<file path="config.mk">
export PLATFORM = asap7
export DESIGN_NAME = owner_cashout
export DESIGN_NICKNAME = d
export VERILOG_FILES = /design/src/rtl/owner_cashout.sv
export SDC_FILE = /design/constraint.sdc
export NUM_CORES = 1
export LEC_CHECK = 0
export BUFFER_PORTS_ARGS = -buffer_cell BUFx4_ASAP7_75t_R
export CAP_MARGIN = 25
export CORE_MARGIN = 1
export CORE_UTILIZATION = 45
export CORNER = WC
export CTS_CLUSTER_DIAMETER = 8
export CTS_CLUSTER_SIZE = 28
export DETAILED_ROUTE_END_ITERATION = 10
export PLACE_DENSITY = 0.69
export SLEW_MARGIN = 30
export SYNTH_ARGS = -nofsm -noshare
export SYNTH_HDL_FRONTEND = slang
export SYNTH_SLANG_ARGS = --single-unit
</file>
<file path="constraint.sdc">
# times in ps, capacitances in fF
create_clock -name clk -period 750 [get_ports clk]
set_input_delay 75 -clock clk [delete_from_list [all_inputs] [get_ports clk]]
set_output_delay 75 -clock clk [all_outputs]
set_load 2 [all_outputs]
</file>
<file path="src/rtl/owner_cashout.sv">
// Owner cash-collection controller: holds the machine balance, takes sale
// deposits and pays the owner out one coin unit per cycle.
`timescale 1ns/1ps
module owner_cashout #(
  parameter int W           = 11,
  parameter int FLOAT       = 100,
  parameter int UNIT        = 4,
  parameter int LOCK_CYCLES = 4
) (
  input  logic         clk,
  input  logic         rst_n,
  input  logic         mode,
  input  logic         deposit_valid,
  input  logic [W-1:0] deposit_amt,
  input  logic         req_valid,
  input  logic [W-1:0] req_amt,
  input  logic         req_all,
  output logic [W-1:0] machine_money,
  output logic [W-1:0] owner_money,
  output logic         pay_pulse,
  output logic         busy,
  output logic         done,
  output logic         abort,
  output logic         redlight
);

  typedef enum logic [2:0] {
    S_IDLE,
    S_CHECK,
    S_PAY,
    S_DONE,
    S_LOCK
  } state_t;

  localparam int LW = (LOCK_CYCLES > 1) ? $clog2(LOCK_CYCLES) : 1;

  localparam logic [W-1:0]  FLT  = W'(FLOAT);
  localparam logic [W-1:0]  UNT  = W'(UNIT);
  localparam logic [W-1:0]  UMSK = W'(UNIT - 1);
  localparam logic [W-1:0]  MAXV = '1;
  localparam logic [LW-1:0] LINI = LW'(LOCK_CYCLES - 1);

  state_t        state;
  state_t        nstate;
  logic [W-1:0]  rem;
  logic [W-1:0]  amt_q;
  logic          all_q;
  logic [LW-1:0] lock_cnt;
  logic          abort_q;

  logic [W-1:0]  avail;
  logic [W-1:0]  amt;
  logic          amt_ok;
  logic          last_unit;
  logic          dep_ok;
  logic [W:0]    dep_sum;
  logic [W-1:0]  mm_base;
  logic [W-1:0]  mm_nxt;
  logic          in_pay;
  logic          take_req;

  assign avail = (machine_money > FLT)
               ? machine_money - FLT : '0;

  // take-all rounds the available money down to whole coins
  assign amt = all_q ? (avail & ~UMSK) : amt_q;

  assign amt_ok = (amt != '0)
               && (amt <= avail)
               && ((amt & UMSK) == '0);

  assign last_unit = (rem == UNT);
  assign in_pay    = (state == S_PAY);
  assign take_req  = (state == S_IDLE)
                  && req_valid && mode;

  assign dep_ok  = deposit_valid && !mode;
  assign dep_sum = {1'b0, machine_money}
                 + {1'b0, deposit_amt};

  always_comb begin
    mm_base = machine_money;
    unique case (1'b1)
      dep_ok && dep_sum[W]:  mm_base = MAXV;
      dep_ok && !dep_sum[W]: mm_base = dep_sum[W-1:0];
      default:               mm_base = machine_money;
    endcase
  end

  assign mm_nxt = in_pay ? mm_base - UNT : mm_base;

  always_ff @(posedge clk or negedge rst_n) begin
    if (!rst_n) begin
      state <= S_IDLE;
    end else begin
      state <= nstate;
    end
  end

  always_comb begin
    nstate = state;
    unique case (state)
      S_IDLE: begin
        if (take_req) nstate = S_CHECK;
      end
      S_CHECK: begin
        nstate = amt_ok ? S_PAY : S_LOCK;
      end
      S_PAY: begin
        if (last_unit) nstate = S_DONE;
        else if (!mode) nstate = S_IDLE;
      end
      S_DONE: begin
        nstate = S_IDLE;
      end
      S_LOCK: begin
        if (lock_cnt == '0) nstate = S_IDLE;
      end
      default: nstate = S_IDLE;
    endcase
  end

  always_comb begin
    pay_pulse = 1'b0;
    busy      = 1'b0;
    done      = 1'b0;
    redlight  = 1'b0;
    abort     = abort_q;
    unique case (state)
      S_CHECK: busy = 1'b1;
      S_PAY: begin
        busy      = 1'b1;
        pay_pulse = 1'b1;
      end
      S_DONE:  done     = 1'b1;
      S_LOCK:  redlight = 1'b1;
      default: ;
    endcase
  end

  always_ff @(posedge clk or negedge rst_n) begin
    if (!rst_n) begin
      machine_money <= '0;
      owner_money   <= '0;
    end else begin
      machine_money <= mm_nxt;
      if (in_pay) owner_money <= owner_money + UNT;
    end
  end

  always_ff @(posedge clk or negedge rst_n) begin
    if (!rst_n) begin
      amt_q <= '0;
      all_q <= 1'b0;
    end else if (take_req) begin
      amt_q <= req_amt;
      all_q <= req_all;
    end
  end

  always_ff @(posedge clk or negedge rst_n) begin
    if (!rst_n) begin
      rem <= '0;
    end else if (state == S_CHECK && amt_ok) begin
      rem <= amt;
    end else if (in_pay) begin
      rem <= rem - UNT;
    end
  end

  always_ff @(posedge clk or negedge rst_n) begin
    if (!rst_n) begin
      lock_cnt <= '0;
    end else if (state == S_CHECK && !amt_ok) begin
      lock_cnt <= LINI;
    end else if (state == S_LOCK && lock_cnt != '0) begin
      lock_cnt <= lock_cnt - 1'b1;
    end
  end

  // a finished last unit counts as completion, not as an abort
  always_ff @(posedge clk or negedge rst_n) begin
    if (!rst_n) begin
      abort_q <= 1'b0;
    end else begin
      abort_q <= in_pay && !mode && !last_unit;
    end
  end

endmodule

</file>
# Word-level counts from Yosys, hierarchy flattened
# Cells that the tools add are included.
totals:
  input_bits: 28
  out_inout_bits: 27
  word_cells: 67
  regBits: 51
classes:
  order_cmp: 2
  muxes: 18
  addsub: 6
  eq_ne: 8
  reduce_logical: 25
ops:
  columns: ["operator", "count"]
  rows:
  - ["$mux 11", 5]
  - ["$pmux 11 s2", 1]
  - ["$sub 11x3->11 const B", 2]
  - ["$mux 3", 5]
  - ["$add 11x11->12", 1]
  - ["$logic_and 1x1->1", 12]
  - ["$pmux 3 s4", 1]
  - ["$add 11x3->11 const B", 1]
  - ["$eq 11x3->1 const B", 1]
  - ["$gt 11x7->1 const B", 1]
  - ["$le 11x11->1", 1]
  - ["$logic_not 11->1", 1]
  - ["$reduce_bool 11->1", 1]
  - ["$sub 11x7->11 const B", 1]
  - ["$eq 3x2->1 const B", 2]
  - ["$reduce_bool 2->1", 3]
  - ["$logic_not 1->1", 4]
  - ["$mux 1", 4]
  - ["$mux 2", 2]
  - ["$ne 2x2->1 const B", 2]
  - ["$eq 3x1->1 const B", 1]
  - ["$eq 3x3->1 const B", 1]
  - ["$logic_not 3->1", 1]
  - ["$ne 3x3->1 const B", 1]
  - ["4 further kinds", 4]

# Longest topological paths before layout
# Gate-level depths: netlist of the first run.
logic_depth:
  word_depth: 9
  ltp_mapped: 15
  ltp_nobuf: 14

# Worst setup path before layout of the first run
# OpenSTA, ideal clock, no wires.
synth_path:
  path_type: "reg2reg"
  start: "register machine_money[1]"
  end: "register machine_money[10]"
  path_stages_with_launch: 16
  n_path_buf: 1
  path_slack_ps: -28.2
  t_required_ps: 715.8
  setup_ps: 34.2
  arrival_time_ps: 744.0
  period_less_slack_ps: 778.2
  cell_sequence: "DFFASRHQNx1 INVx1 AO31x2 AOI22x1 OR2x2 BUFx2 FAx1 MAJx2 AO221x1 OA211x2 MAJx2 MAJx2 XNOR2x2 OA211x2 AO21x1 XOR2x2"
synth_via:
  elab_chain_len: 6
  word_cells_on_any_way: 7
  classes_between: "add/sub (2); mux (2); reduce/logical (3)"
synth_lines:
  columns: ["element", "line_no", "text"]
  rows:
  - ["from (decl)", "18", "output logic [W-1:0] machine_money,"]
  - ["from (signal assigned)", "146", "machine_money <= mm_nxt;"]
  - ["$add 11x11->12", "79", "+ {1'b0, deposit_amt};"]
  - ["$logic_not 1->1", "85", "dep_ok && !dep_sum[W]: mm_base = dep_sum[W-1:0];"]
  - ["$logic_and 1x1->1", "85", null]
  - ["$pmux 11 s2 (*)", "83", "unique case (1'b1)"]
  - ["$sub 11x3->11", "90", "assign mm_nxt = in_pay ? mm_base - UNT : mm_base;"]
  - ["$mux 11 (*)", "90", null]
  - ["named net mm_nxt[10]", "58", "logic [W-1:0] mm_nxt;"]
# Mark *: on every way through the listed nets, which the timed path passes. The rest lies on a longest branch.
# A chain may end at the register's enable or synchronous reset.

# Final worst setup path of the first run
layout_path:
  start: "register machine_money[2]"
  end: "register rem[7]"
layout_via:
  elab_chain_len: 8
  word_cells_on_any_way: 11
  classes_between: "add/sub (1); order compare (2); mux (3); reduce/logical (5)"
layout_lines:
  columns: ["element", "line_no", "text"]
  rows:
  - ["$sub 11x7->11 / $gt 11x7->1 (equally long branches)", "63, 62", null]
  - ["$mux 11 (*)", "63", "? machine_money - FLT : '0;"]
  - ["$mux 11", "66", "assign amt = all_q ? (avail & ~UMSK) : amt_q;"]
  - ["$le 11x11->1 / $reduce_bool 11->1 (equally long branches)", "69, 68", null]
  - ["$logic_and 1x1->1", "69", "&& (amt <= avail)"]
  - ["$logic_and 1x1->1", "70", "&& ((amt & UMSK) == '0);"]
  - ["$logic_and 1x1->1", "164", "end else if (state == S_CHECK && amt_ok) begin"]
  - ["$mux 11 / $reduce_bool 2->1 (equally long branches)", null, null]
  - ["to (signal assigned)", "165", "rem <= amt;"]
  - ["to (signal assigned)", "167", "rem <= rem - UNT;"]
  - ["to (decl)", "45", "logic [W-1:0] rem;"]
# Every way passes the cells marked *; elsewhere a longest branch is shown, timed or not.

==> impl_metrics.json, run 1 <==
{
  "fmax_mhz": 1370,
  "yosys_warnings": 1,
  "ys_seq_area_share_pct": 31.1,
  "die_h_um": 13.3,
  "grt_max_degree": 48,
  "rows": 41,
  "core-area_um2": 124,
  "path_clk_slew_ps": 44,
  "track_usage_pct": 7.63,
  "synthCells": 432,
  "cp-start-kind": "flip-flop",
  "timing.hold.ws_ps": 14.4,
  "firstDrtPassIters": 4,
  "cap_violations": 0,
  "gp_congestion": 0.546,
  "leakage_uw": 0.694,
  "drtIter0Drc": 78,
  "route.detailed.drc": 0,
  "via_per_inst": 6.85,
  "clk_latency_ps": 86,
  "p_per_area_nw_per_um2": 6670,
  "routed_wl_um": 1100,
  "grt_pass1_vias": 4043,
  "ys.flop_type": "DFFASRHQNx1",
  "pin_count": 55,
  "tightest_slew_ps": 180,
  "antenna_cells": 0,
  "io_buffer_count": 52,
  "cts_hold_buffers": 0,
  "yosys-top-cells-count": "50 x INVx1, 47 x DFFASRHQNx1, 33 x AO21x1, 32 x XNOR2x2, 29 x NAND2x1",
  "wire_per_inst_um": 1.79,
  "status": "finished, final reports clean",
  "finalCritPeriodShare_pct": 97.5,
  "ant_nets": 0,
  "syn_avg_cell_area_um2": 0.133,
  "arrival_ps": 789,
  "cts_setup_buffers": 0,
  "numCtsBuffers": 5,
  "cts_root_buf": "BUFx4",
  "fin_skew_ps": 6.91,
  "start_util_pct": 46.1,
  "dr_total_vias": 4211,
  "grt_setup_unrepaired": "false",
  "fp.dieW_um": 13.3,
  "crit_fanout": 15,
  "synth_area_um2": 57.3,
  "synth_area_leaders": "DFFASRHQNx1 31%, XNOR2x2 9.0%, AO21x1 5.0%",
  "synth_seq_cells": 47,
  "relSlewSlack_pct": 43.9,
  "setup_violations": 0,
  "dieArea_um2": 176,
  "rrSetupSlack_ps": 19,
  "clk_path_buf_depth": 2,
  "yosysUniqueCellTypes": 46,
  "nNetsFinal": 562,
  "endpoint_kind": "flip-flop",
  "hold_path.class": "input pin to asynchronous set/reset pin",
  "grt_pass1_wl_um": 1820,
  "min_period_ps": 731,
  "path_class": "flip-flop to flip-flop",
  "gr-total-overflow": 0,
  "cts_num_sinks": 47,
  "drive_gt1_share_pct": 36.2,
  "synth_most_common_cell": "INVx1",
  "synth_largest_area_cell": "DFFASRHQNx1",
  "utilization_pct": 54.0,
  "async_reset_ff_share_pct": 100,
  "synthDominantCellAreaShare_pct": 31.1,
  "syn_to_final_growth_pct": 17.1,
  "final.setup.tns_ps": 0,
  "drv_slew": 0,
  "dpl.hpwl_um": 872,
  "h-tree-depth": 2,
  "finalHoldViolCount": 0,
  "irDropWorstVdd_mv": 2.81,
  "critPathRequiredTime_ps": 808,
  "cts_tree": "done",
  "cts-resized-gates": 0
}
path summary, 6_finish.rpt:
path                                       start          endpoint  cells after the start
worst min-delay path                       rst_n          amt_q[1]                      1
worst max-delay path            machine_money[2]            rem[7]                     11
max in group asynchronous                  rst_n  machine_money[3]                      1
worst min register to register            rem[8]            rem[8]                      1
worst max register to register  machine_money[2]            rem[7]                     11
min in group clk                     req_amt[10]         amt_q[10]                      2
cells in the final DEF, fill, tap and decap left out, types with 18 or more instances in the layout:
cell type,n
INVx1,48
AND3x1,24
XNOR2x2,32
OR3x1,18
BUFx4,57
NAND2x1,29
NOR2x1,23
DFFASRHQNx1,47
TIEHIx1,47
AO21x1,33
power breakdown:
group / internal [uW] / total, uW / switching (uW)
Sequential: 91.5 / 122 / 30.6
Combinational: 151 / 290 / 139
Clock: 14.9 / 34.8 / 19.8
Total: 257 / 447 / 190
routing by layer:
metal / track usage [%] / wire length (um) / vias to the layer above
M1: - / - / 1637
M2: 17.1 / 425 / 2328
M3: 16.2 / 559 / 207
M4: 2.06 / 83 / 37
M5: 1.88 / 31 / 2
M6: 0 / 0 / 0
M7: 0 / 0 / -
registers in the layout, indices dropped and copies added (netlist names):
register       cells
lock_cnt           2
machine_money     11
all_q              1
abort              1
owner_money        9
amt_q             11
state              3
rem                9
cell type report:
cell class                      instances  area, um^2
Clock buffer                            6       0.714
Sequential cell                        47        17.8
Multi-Input combinational cell        304        34.6
Tap cell                               82        2.39
Timing Repair Buffer                   70        6.71
Tie cell                               49        2.14
Inverter                               55        2.51
Fill cell                             663        57.3
Clock inverter                          2       0.175
per-stage QoR:
step | total power (uW) | worst slack (ps) | instances | instance area, um^2
after floorplan | 367 | 3.13 | 479 | 59.4
after global placement | 409 | 33.8 | 606 | 66.0
after detailed placement | 413 | 30.9 | 606 | 66.0
after CTS | 447 | 21.9 | 614 | 66.9
after global routing | 467 | 2.49 | 615 | 67.1
final | 447 | 19.1 | 615 | 67.1
logic make-up (layout without fill, tap and decap cells):
group / Yosys count / in the layout / synth area share (%)
simple gates: 142 / 142 / 23.6
compound gates: 113 / 113 / 23.4
buf+inv: 79 / 133 / 8.27
flops: 47 / 47 / 31.1
xor+xnor: 39 / 39 / 10.9
fa+ha+maj: 10 / 10 / 2.55
other cells: 2 / 49 / 0.153
critical path: stages, from the launching register on:
cell and delay, ps:
DFFASRHQNx1 116, BUFx2 51, AND4x2 71, OR2x6 48, OA21x2 61, OR4x1 39, AND3x1 48, AO22x1 39
AO221x1 45, AO211x2 88, OA211x2 61, OA21x2 32
Note: power is estimated with default switching activity, not from simulation.
==> run 2, diff against run 1 <==
--- a/config.mk
+++ b/config.mk
@@ -5,15 +5,16 @@
 export SDC_FILE = /design/constraint.sdc
 export NUM_CORES = 1
 export LEC_CHECK = 0
+export ABC_AREA = 1
 export BUFFER_PORTS_ARGS = -buffer_cell BUFx4_ASAP7_75t_R
 export CAP_MARGIN = 25
 export CORE_MARGIN = 1
-export CORE_UTILIZATION = 45
+export CORE_UTILIZATION = 52
 export CORNER = WC
 export CTS_CLUSTER_DIAMETER = 8
 export CTS_CLUSTER_SIZE = 28
 export DETAILED_ROUTE_END_ITERATION = 10
-export PLACE_DENSITY = 0.69
+export PLACE_DENSITY = 0.77
 export SLEW_MARGIN = 30
 export SYNTH_ARGS = -nofsm -noshare
 export SYNTH_HDL_FRONTEND = slang
==> run 2 against run 1 <==
  * Design area grew 6.5%
  * Flip-flop and latch count is the same
  * Register-to-register slack improved by 13 ps
  * Sequential power barely moved
  * Critical endpoint is now machine_money[10]
  * Power grew 15%
==> impl_metrics.json, run 2 <==
{
  "ant_nets": 0,
  "rows": 40,
  "leakage_uw": 0.731,
  "clk_latency_ps": 83,
  "synthDominantCellAreaShare_pct": 28.7,
  "synth_area_um2": 62.0,
  "synth_most_common_cell": "INVx1",
  "nNetsFinal": 621,
  "drive_gt1_share_pct": 29.9,
  "io_buffer_count": 52,
  "wl_m3_um": 566,
  "cts_root_buf": "BUFx4",
  "final_cell_count_no_fill": 671,
  "gr-total-overflow": 0,
  "dr_total_vias": 4282,
  "synth_largest_area_cell": "DFFASRHQNx1",
  "grt_pass1_wl_um": 1850,
  "synth_area_leaders": "DFFASRHQNx1 29%, XOR2x2 9.6%, NAND2x1 8.5%",
  "swShare_pct": 47.8,
  "fin_skew_ps": 5.28,
  "final.setup.tns_ps": 0,
  "arrival_ps": 774,
  "grt_max_degree": 48,
  "multi_input_area_um2": 38.6,
  "core-area_um2": 117,
  "placed_cell_area_um2": 70.6,
  "irDropWorstVdd_mv": 3.26,
  "cts_setup_buffers": 0,
  "internal_power_uw": 269,
  "p_per_area_nw_per_um2": 7220,
  "synthCells": 493,
  "firstDrtPassIters": 2,
  "dpl.hpwl_um": 905,
  "cap_violations": 0,
  "finalHoldViolCount": 0,
  "via_per_inst": 6.38,
  "fp.dieW_um": 12.9,
  "route.detailed.drc": 0,
  "clock_power_share_pct": 5.6,
  "dieArea_um2": 167,
  "clk_path_buf_depth": 2,
  "syn_to_final_growth_pct": 15.2,
  "finalCritPeriodShare_pct": 95.7,
  "hold_path.class": "input pin to flip-flop",
  "gp_congestion": 0.584,
  "fmax_mhz": 1390,
  "cts_num_sinks": 47,
  "yosys-top-cells-count": "76 x INVx1, 60 x NAND2x1, 54 x NOR2x1, 47 x DFFASRHQNx1",
  "wirelength_m2_um": 414,
  "cp-start-kind": "flip-flop",
  "ys_seq_area_share_pct": 28.7,
  "n_fill_cell": 657,
  "path_class": "flip-flop to flip-flop",
  "critPathRequiredTime_ps": 806,
  "pin_count": 55,
  "min_period_ps": 718,
  "path_clk_slew_ps": 39,
  "final_common_cell": "INVx1",
  "status": "finished, final reports clean",
  "numCtsBuffers": 5,
  "relSlewSlack_pct": 35.7,
  "p_seq_share_pct": 23.9,
  "routed_wl_um": 1100,
  "h-tree-depth": 2,
  "syn_avg_cell_area_um2": 0.126,
  "drtIter0Drc": 75,
  "setup_violations": 0,
  "combPwrFrac_pct": 70.5,
  "grt_pass1_vias": 4119,
  "endpoint_kind": "flip-flop",
  "cts_tree": "done",
  "dp_cells": 662,
  "cts-resized-gates": 0,
  "power_switching_uw": 246,
  "top_regs": "amt_q: 11 flops, machine_money: 11 flops",
  "async_reset_ff_share_pct": 100,
  "tightest_slew_ps": 206,
  "wl_m4_um": 79,
  "mostFrequentLayoutCells": "76 x INVx1, 60 x NAND2x1, 57 x BUFx4, 54 x NOR2x1",
  "yosys_warnings": 1,
  "synth_seq_cells": 47,
  "antenna_cells": 0,
  "yosysUniqueCellTypes": 33,
  "final_cell_area_um2": 71.4,
  "start_util_pct": 52.9,
  "ys.flop_type": "DFFASRHQNx1",
  "drv_slew": 0,
  "grt_setup_unrepaired": "false",
  "regArea_um2": 17.8,
  "crit_fanout": 8,
  "track_usage_pct": 8.41,
  "wire_per_inst_um": 1.64,
  "cts_hold_buffers": 0,
  "die_h_um": 12.9
}
[run 2: critical path: stages (launching register included)]
cell	delay [ps]
DFFASRHQNx1	136
BUFx2	66
XOR2x2	47
NOR2x1	21
AND2x2	32
AO21x1	43
AOI21x1	22
OAI21x1	70
INVx1	67
AOI22x1	50
NOR3x1	54
NAND2x1	40
XOR2x2	39
[run 2: layout make-up]
| type | instances | share of cell area, % |
|---|---|---|
| multi-input cells | 342 | 54.0 |
| flip-flops and latches | 47 | 24.9 |
| repair buffers | 61 | 8.51 |
| inverters | 85 | 5.39 |
| well taps | 80 | 3.27 |
| tie cells | 49 | 3.00 |
| clock buffers | 6 | 0.816 |
| clock inverters | 1 | 0.102 |
[run 2: metrics by stage]
stage | hold WS (ps) | power [uW] | util [%] | worst slack [ps]
floorplan | 46.8 | 440 | - | 54.8
global placement | 82.3 | 481 | 60.2 | 32.7
detailed placement | 84.2 | 487 | 60.2 | 25.5
CTS | 6.88 | 516 | 60.8 | 20.8
global route | 4.90 | 539 | 60.9 | 5.93
finish | 9.34 | 516 | 60.9 | 32.0
[run 2: kinds of logic (layout without fill, tap and decap cells)]
group                    after synthesis  count (layout)  synth area share (%)
adder cells (fa/ha/maj)                6               6                  1.50
XOR/XNOR                              45              45                  11.6
buffers and inverters                102             153                  8.98
AO/OA/AOI/OAI                        116             116                  21.0
other                                  2              49                 0.141
flip-flops                            47              47                  28.7
AND/OR/NAND/NOR                      175             175                  28.0
[run 2: path summary, 6_finish.rpt]
path / from / endpoint / slack (ps) / cells past startpoint
worst max-delay path: machine_money[3] / machine_money[10] / 32 / 12
worst min-delay path: mode / abort / 9 / 2
worst max register to register: machine_money[3] / machine_money[10] / 32 / 12
worst min register to register: rem[5] / rem[5] / 83 / 1
max in group asynchronous: rst_n / amt_q[3] / 681 / 1
min in group asynchronous: rst_n / state[2] / 14 / 1
[run 2: power groups by stage]
stage	Clock (uW)	Sequential, uW	Combinational [uW]
5_1_grt	31.2	126	382
2_1_floorplan	0	120	321
4_1_cts	29.4	125	361
3_5_place_dp	0	127	360
3_3_place_gp	0	126	355
6_report	28.9	123	364
[run 2: layer usage]
metal / GRT usage [%] / vias to the layer above / share of wire, %
M2: 18.4 / 2369 / 38
M7: 0 / - / 0
M6: 0 / 0 / 0
M5: 2.29 / 0 / 3.6
M1: - / 1680 / -
M4: 2.02 / 44 / 7.2
M3: 18.1 / 189 / 51
==> run 3, diff against run 2 <==
--- a/config.mk
+++ b/config.mk
@@ -11,10 +11,9 @@
 export CORE_MARGIN = 1
 export CORE_UTILIZATION = 52
 export CORNER = WC
-export CTS_CLUSTER_DIAMETER = 8
 export CTS_CLUSTER_SIZE = 28
 export DETAILED_ROUTE_END_ITERATION = 10
-export PLACE_DENSITY = 0.77
+export PLACE_DENSITY = 0.78
 export SLEW_MARGIN = 30
 export SYNTH_ARGS = -nofsm -noshare
 export SYNTH_HDL_FRONTEND = slang
==> run 3 against run 2 <==
  * Power increased by 1.2%
  * Count of clock-buffer cells in the layout rose by 1
  * Non-clock buffer count increased by 5
  * Highest routed layer unchanged
  * Global-route usage is 0.092 points higher
  * First-iteration DRC count decreased by 4.0%
  * Clock skew up 0.92 ps
  * Wire length rose by 0.64%
  * Die area unchanged
  * Core utilization is 0.46 points higher
==> impl_metrics.json, run 3 (same netlist as run 2, synthesis figures left out) <==
{
  "mostFrequentLayoutCells": "76 x INVx1, 60 x NAND2x1, 57 x BUFx4, 54 x NOR2x1",
  "p_per_area_nw_per_um2": 7250,
  "track_usage_pct": 8.50,
  "regArea_um2": 17.8,
  "r2r_cells": 12,
  "gp_congestion": 0.596,
  "cts_hold_buffers": 0,
  "endpoint_kind": "flip-flop",
  "pin_count": 55,
  "clk_latency_ps": 84,
  "grt_pass1_wl_um": 1860,
  "setup_violations": 0,
  "cpMostUsedCell": "XOR2x2",
  "slowest_stage": "DFFASRHQNx1",
  "final.setup.tns_ps": 0,
  "cts_num_sinks": 47,
  "core-area_um2": 117,
  "clk_path_buf_depth": 2,
  "drv_slew": 0,
  "drive_gt1_share_pct": 30.7,
  "cts-resized-gates": 0,
  "cap_violations": 0,
  "rr_startpoint": "machine_money[3]",
  "rows": 40,
  "busiest_layer": "M3",
  "cts_tree": "done",
  "cp_slowest_stage_delay_ps": 130,
  "cts_setup_buffers": 0,
  "io_buffer_count": 52,
  "use_m3_pct": 18.6,
  "via_per_inst": 6.38,
  "rrSetupSlack_ps": 31,
  "syn_to_final_growth_pct": 16.0,
  "timing.hold.ws_ps": 8.30,
  "use_m4_pct": 1.78,
  "start_util_pct": 52.9,
  "dp_cells": 669,
  "fmax_mhz": 1390,
  "firstDrtPassIters": 4,
  "drtIter0Drc": 72,
  "numCtsBuffers": 5,
  "gr-total-overflow": 0,
  "ant_nets": 0,
  "grt_pass1_vias": 4135,
  "die_h_um": 12.9,
  "cp-start-kind": "flip-flop",
  "critPathRequiredTime_ps": 809,
  "fp.dieW_um": 12.9,
  "fin_skew_ps": 6.20,
  "dpl.hpwl_um": 925,
  "holdPathStages": 2,
  "crit_path_cell_trace": "BUFx2, XOR2x2, NOR2x1, AND2x2, AO21x1, AOI21x1, OAI21x1, INVx1, AOI22x1, NOR3x1, NAND2x1, XOR2x2",
  "multi_input_area_um2": 38.6,
  "h-tree-depth": 2,
  "wire_per_inst_um": 1.64,
  "routed_wl_um": 1110,
  "nNetsFinal": 626,
  "path_class": "flip-flop to flip-flop",
  "route.detailed.drc": 0,
  "hold_start": "mode",
  "antenna_cells": 0,
  "finalHoldViolCount": 0,
  "status": "finished, final reports clean",
  "min_period_ps": 719,
  "m2_usage_pct": 18.4,
  "path_clk_slew_ps": 41,
  "grt_setup_unrepaired": "false",
  "final_cell_count_no_fill": 677,
  "top_regs": "amt_q: 11 flops, machine_money: 11 flops",
  "min_to": "abort",
  "tightest_slew_ps": 181,
  "irDropWorstVdd_mv": 3.46,
  "grt_max_degree": 48,
  "relSlewSlack_pct": 43.6,
  "final_common_cell": "INVx1",
  "arrival_ps": 778,
  "hold_path.class": "input pin to flip-flop",
  "leakage_uw": 0.743,
  "cts_root_buf": "BUFx4",
  "finalCritPeriodShare_pct": 95.8,
  "crit_fanout": 8,
  "rr_endpoint": "machine_money[10]",
  "dr_total_vias": 4320,
  "n_fill_cell": 655,
  "dieArea_um2": 167
}
==> run 3: cell count changes in the layout (fill, tap and decap cells not counted) <==
cell,delta
INVx3,-1
INVx4,+1
BUFx10,+1
BUFx2,+6
BUFx5,-1
==> run 3: area by class of cell <==
class	instances	share of cell area [%]
Timing Repair Buffer	66	8.89
Tap cell	80	3.24
Sequential cell	47	24.8
Tie cell	49	2.98
Multi-Input combinational cell	342	53.6
Inverter	85	5.35
Clock buffer	7	1.09
Clock inverter	1	0.122
==> run 3: worst max-delay path by stage <==
stage                     slack, ps             start           endpoint
after floorplan                  55  machine_money[3]             rem[6]
after global placement           50  machine_money[3]  machine_money[10]
after detailed placement         43  machine_money[2]             rem[6]
after CTS                        36  machine_money[2]             rem[6]
after global routing              5  machine_money[2]             rem[6]
final                            31  machine_money[3]  machine_money[10]
==> run 3: critical path: cells and delay by family, from the launching register on <==
family	cells	cell delay, ps
flops	1	130
simple gates	4	142
compound gates	4	191
buf+inv	2	138
xor+xnor	2	89
==> run 3: layer usage <==
metal | share of wire [%] | wire length, um
M6 | 0 | 0
M4 | 6.6 | 73
M2 | 36 | 400
M7 | 0 | 0
M3 | 53 | 589
M5 | 4.0 | 44
==> run 3: report_power, final <==
part | switching (uW) | internal (uW)
Sequential | 30.8 | 93.3
Clock | 18.8 | 15.4
Combinational | 198 | 165
==> run 3: stage by stage <==
step | area (um^2) | util (%) | total power, uW | setup slack [ps]
floorplan | 64.1 | - | 440 | 54.8
global placement | 71.1 | 60.7 | 484 | 50.1
detailed placement | 71.1 | 60.7 | 490 | 42.8
CTS | 72.0 | 61.4 | 524 | 36.3
global route | 72.0 | 61.4 | 545 | 5.02
finish | 72.0 | 61.4 | 522 | 31.3
